<file path="src/rtl/common.sv">
// Shared core types and register-file sizing constants.
package common;

    localparam int REGFILE_NREG_DEFAULT = 32;
    localparam int REGFILE_MAX_READ     = 4;
    localparam int REGFILE_MAX_WRITE    = 2;

    typedef logic [63:0] u64;
    typedef logic [$clog2(REGFILE_NREG_DEFAULT)-1:0] creg_addr_t;

endpackage

</file>
<file path="src/rtl/regfile_scoreboard.sv">
// Per-register busy bits: set on issue, cleared on writeback, wiped by flush.
module regfile_scoreboard
    import common::*;
#(
    parameter int NREG = REGFILE_NREG_DEFAULT,
    parameter int AW   = $clog2(NREG)
) (
    input  logic            clk,
    input  logic            reset,
    input  logic            issue,
    input  logic [AW-1:0]   issue_rd,
    input  logic [NREG-1:0] wb_clr,
    input  logic            flush,
    output logic [NREG-1:0] busy
);

    logic [NREG-1:0] busy_next;

    // Set is applied after clear so a new producer supersedes the retiring one.
    always_comb begin
        busy_next = busy & ~wb_clr;
        if (issue && issue_rd != '0) begin
            busy_next[issue_rd] = 1'b1;
        end
        busy_next[0] = 1'b0;
    end

    always_ff @(posedge clk or posedge reset) begin
        if (reset) begin
            busy <= '0;
        end else if (flush) begin
            busy <= '0;
        end else begin
            busy <= busy_next;
        end
    end

endmodule

</file>
<file path="src/rtl/regfile_mp.sv">
// Multi-port 64-bit register file with x0 hardwired to zero and a RAW busy scoreboard.
// Define REGFILE_BYPASS_EN for same-cycle write-to-read forwarding.
module regfile_mp
    import common::*;
#(
    parameter int NREAD  = 2,
    parameter int NWRITE = 1,
    parameter int NREG   = REGFILE_NREG_DEFAULT,
    parameter int AW     = $clog2(NREG)
) (
    input  logic                        clk,
    input  logic                        reset,
    input  logic [NREAD-1:0][AW-1:0]    ra,
    output u64   [NREAD-1:0]            rd,
    output logic [NREAD-1:0]            rbusy,
    input  logic [NWRITE-1:0]           wvalid,
    input  logic [NWRITE-1:0][AW-1:0]   wa,
    input  u64   [NWRITE-1:0]           wd,
    input  logic                        iss_valid,
    input  logic [AW-1:0]               iss_rd,
    input  logic                        flush,
    output logic                        busy_any
);

    // wvalid and iss_valid are single-cycle qualifiers with no ready: whatever
    // is presented before an edge commits at that edge, there is no stalling.

    u64              regs [NREG];
    logic [NREG-1:0] busy;
    logic [NREG-1:0] wb_clr;
    logic [NWRITE-1:0] wq;

    always_comb begin
        wb_clr = '0;
        for (int i = 0; i < NWRITE; i++) begin
            wq[i] = wvalid[i] && (wa[i] != '0);
            if (wq[i]) begin
                wb_clr[wa[i]] = 1'b1;
            end
        end
    end

    // Later ports are assigned last, so the highest qualified index wins a conflict.
    always_ff @(posedge clk or posedge reset) begin
        if (reset) begin
            for (int k = 0; k < NREG; k++) begin
                regs[k] <= '0;
            end
        end else begin
            for (int i = 0; i < NWRITE; i++) begin
                if (wq[i]) begin
                    regs[wa[i]] <= wd[i];
                end
            end
        end
    end

    regfile_scoreboard #(
        .NREG (NREG),
        .AW   (AW)
    ) u_scoreboard (
        .clk      (clk),
        .reset    (reset),
        .issue    (iss_valid),
        .issue_rd (iss_rd),
        .wb_clr   (wb_clr),
        .flush    (flush),
        .busy     (busy)
    );

    always_comb begin
        for (int j = 0; j < NREAD; j++) begin
            rd[j]    = (ra[j] == '0) ? '0 : regs[ra[j]];
            rbusy[j] = busy[ra[j]];
`ifdef REGFILE_BYPASS_EN
            for (int i = 0; i < NWRITE; i++) begin
                if (wq[i] && wa[i] == ra[j]) begin
                    rd[j]    = wd[i];
                    rbusy[j] = busy[ra[j]] && iss_valid && (iss_rd == ra[j]);
                end
            end
`endif
        end
    end

    assign busy_any = |busy;

endmodule
</file>
<file path="config.mk">
export PLATFORM = asap7
export DESIGN_NAME = regfile_mp
export DESIGN_NICKNAME = d
export VERILOG_FILES = /design/src/rtl/common.sv /design/src/rtl/regfile_scoreboard.sv /design/src/rtl/regfile_mp.sv
export SDC_FILE = /design/constraint.sdc
export NUM_CORES = 2
export LEC_CHECK = 0
export BUFFER_PORTS_ARGS = -buffer_cell BUFx2_ASAP7_75t_R
export CORE_MARGIN = 1
export CORE_UTILIZATION = 30
export CORNER = WC
export DETAILED_ROUTE_END_ITERATION = 16
export SYNTH_ARGS = -nofsm -noshare
export SYNTH_HDL_FRONTEND = slang
export SYNTH_SLANG_ARGS = --single-unit
</file>
<file path="constraint.sdc">
# times in ps, capacitances in fF
create_clock -name clk -period 17890 [get_ports clk]
set_clock_uncertainty 20 [all_clocks]
set_input_delay 1789 -clock clk [delete_from_list [all_inputs] [get_ports clk]]
set_output_delay 1789 -clock clk [all_outputs]
set_load 5 [all_outputs]
</file>
==> impl_results.md <==
* Reg2reg path depth at 3
* Clock Sinks at around 2000
* CTS Hold Buffers Added at 0
* Clock Latency Late Sink at 180 ps
* Chip height at roughly 82 µm
* Via density at approximately 9.5
* Reg2reg start: u_scoreboard.busy[29]
* Synthesized area at roughly 1900 µm²
* Post-CTS Setup Inserts at 0
* I/O Pins at 220
* # fillers at between 20000 and 30000
* CP Capture Type: output pin
* Hold endpoint: regs[831]
* Register area share after synthesis at 40.2%
* Synth Register Bits at between 2000 and 2500
* CTS tree: done
* Top post-synthesis cells by count: NAND2x1, OA21x2, DFFASRHQNx1
* Final hold violations at 0
* Wire length per cell at between 4 and 5 µm
* Final non-filler cell total at 16400
* Most frequent cell after synthesis: NAND2x1
* Final period util at 25.9%
* Final worst slack at between 10000 and 15000 ps
* Vias in the first global route at approximately 130k
* Crit Path Category: input port to output pin
* FF-to-FF End: u_scoreboard.busy[29]
* Die X at 81.6 µm
* Worst path required time at roughly 16000 ps
* Clock buffer depth at 4
* IR drop worst, VDD at ~0.11 mV
* Failing checks: slew limit
* Multi-input gate area at between 900 and 1000 µm²
* Final Critical Period at 4641 ps
* Unrepaired setup endpoints after global routing: false
* Gates resized, CTS repair at 0
* Synth area leaders: DFFASRHQNx1, NAND2x1, OA21x2, OA211x2, BUFx2
* CP cell instances: BUFx8, BUFx24, BUFx5, BUFx5, BUFx5, BUFx2, OR2x2, OA211x2, AOI211x1, OR3x1, OA221x2, BUFx2
* Core box area at ~6300 µm²
* CP arrival at about 2800 ps
* Row count at slightly below 300
* Crit-path max FO at 67
* Clk pin slew, worst setup/hold paths at approximately 23 ps
* Residual DRC at 0
* Register area at 764 µm²
* Top cell type's share of synthesized area at around two fifths
* Most Frequent Cell on Critical Path: BUFx5
* Pre-CTS setup slack at 13293 ps
* Count of final setup violators at 0
* Yosys cell types at 38
* Routability cong. at between 0.5 and 0.6
* Worst-margin pin slew at between 300 and 400 ps
* DRT Pass-1 Iters at 6
* LEAKAGE at between 15000 and 20000 nW
* Routed Antenna Nets at 0
* Die area at 6660 µm²
* Ys flop type: DFFASRHQNx1
* Hold Crit Depth at 1
* Ys Warns at 1
* Worst R2R Setup Slack at about 18000 ps
* Power Density at around 180 nW/µm²
* Sum Neg Setup Slack at 0 ps
* Status: finished, violations left
* Total gr overflow at 0
* Mean Syn Cell Area at roughly 0.13 µm²
* IO buf count at between 200 and 250
* Slowest cell delay on critical path at 149 ps
* CP Launch Type: input port
* Cell count after synthesis at between 10000 and 15000
* CTS buffer count at around 120
* Cell taking the most area after synthesis: DFFASRHQNx1
* Share of post-route cells with drive strength above 1 at between 30% and 40%
* Largest net degree at the start of global routing at 93
* Max Clk Rate at 215 MHz
* Diodes inserted at 0
* Asr flop ratio synth at 100%
* Iteration-0 DRC Markers at 4711
* H-Tree Depth at 3
* Vias at between 150k and 200k
* First-pass GRT wire length at between 90000 and 100000 µm
* MaxCap Viol Count at 0
* Initial Util at between 30% and 40%
* Area grow syn2layout at 6.12%
* Root Buffer: BUFx16f
* All-Layer GR Usage at about 12%
* Worst hold path startpoint: regs[831]
* Cell Count Post-Placement at approximately 16000
* Worst min path class: register to register
* Slowest CP cell: BUFx2
* DP HPWL at 37800 µm
* Fin. max-slew vios at 16
* Max_slew headroom at -2.30%
* Drt total wl at 67300 µm
* Final net count at roughly 15000
cells in the final DEF (no fill, tap or decap), types with 170 or more instances in the layout:
cell type,instances
AND2x2,358
AND3x1,170
AO21x1,1038
BUFx2,291
BUFx5,176
DFFASRHQNx1,2015
INVx1,998
NAND2x1,2669
OA211x2,1397
OA21x2,2081
OR2x2,201
OR3x1,818
TIEHIx1,2015
worst max-delay path: cells and delay by family:
| kind | cells | cell delay [ps] |
|---|---|---|
| AO/OA/AOI/OAI | 3 | 131 |
| buffers and inverters | 7 | 661 |
| AND/OR/NAND/NOR | 2 | 125 |
per-stage QoR:
| step | util, % | total power [W] | area (µm²) | hold slack, ps |
|---|---|---|---|---|
| global route | 31.9 | 0.000379 | 2020 | 81.8 |
| detailed placement | 30.9 | 0.000268 | 1950 | 77.8 |
| global placement | 30.9 | 0.000267 | 1950 | 76.7 |
| CTS | 31.9 | 0.000368 | 2020 | 77.8 |
| finish | 31.9 | 0.000370 | 2020 | 78.8 |
| floorplan | - | 0.000271 | 1990 | 72.3 |
sequential cells by signal, summed over array words and instances (netlist names):
register,count
regs,1984
u_scoreboard.busy,31
cell families after synthesis:
family,after synthesis,synth area share [%]
AND/OR/NAND/NOR,4410,20.4
flip-flops,2015,40.2
buffers and inverters,2578,8.73
AO/OA/AOI/OAI,5180,30.7
other,1,0.00230
power breakdown:
part,total [W],leakage [nW],switching [W],internal (W)
sequential,0.000148,5370,0.0000177,0.000125
combinational,0.000120,11700,0.0000497,0.0000586
clock,0.000102,1390,0.0000402,0.0000602
total,0.000370,18400,0.000108,0.000244
layer usage:
layer  global-route usage [%]  routed length (µm)  up-vias
M4                       3.56               10200     1182
M6                     0.0359                  47       10
M1                          -                   -    49000
M2                       26.0               21700    91000
M3                       24.4               33400    14300
M7                     0.0894                  68        -
M5                       1.97                1920       42
how the worst max path moves through the flow:
stage | slack [ps] | endpoint | from | cells past startpoint
floorplan | 6096 | regs[0] | reset | 1
global placement | 13286 | rd[26] | ra[0] | 11
detailed placement | 13293 | rd[26] | ra[0] | 11
CTS | 13286 | rd[26] | ra[0] | 11
global route | 13213 | rd[26] | ra[0] | 12
finish | 13249 | rd[26] | ra[0] | 12
area by class of cell:
class / instances / share of cell area, %
clock inverter: 38 / 0.178
tap: 1032 / 1.49
inverter: 1009 / 2.22
sequential: 2015 / 37.9
clock buffer: 179 / 3.01
timing repair buffer: 566 / 2.72
tie: 2015 / 4.37
multi-input combinational: 9590 / 48.1
Note: power is estimated with default switching activity, not from simulation.
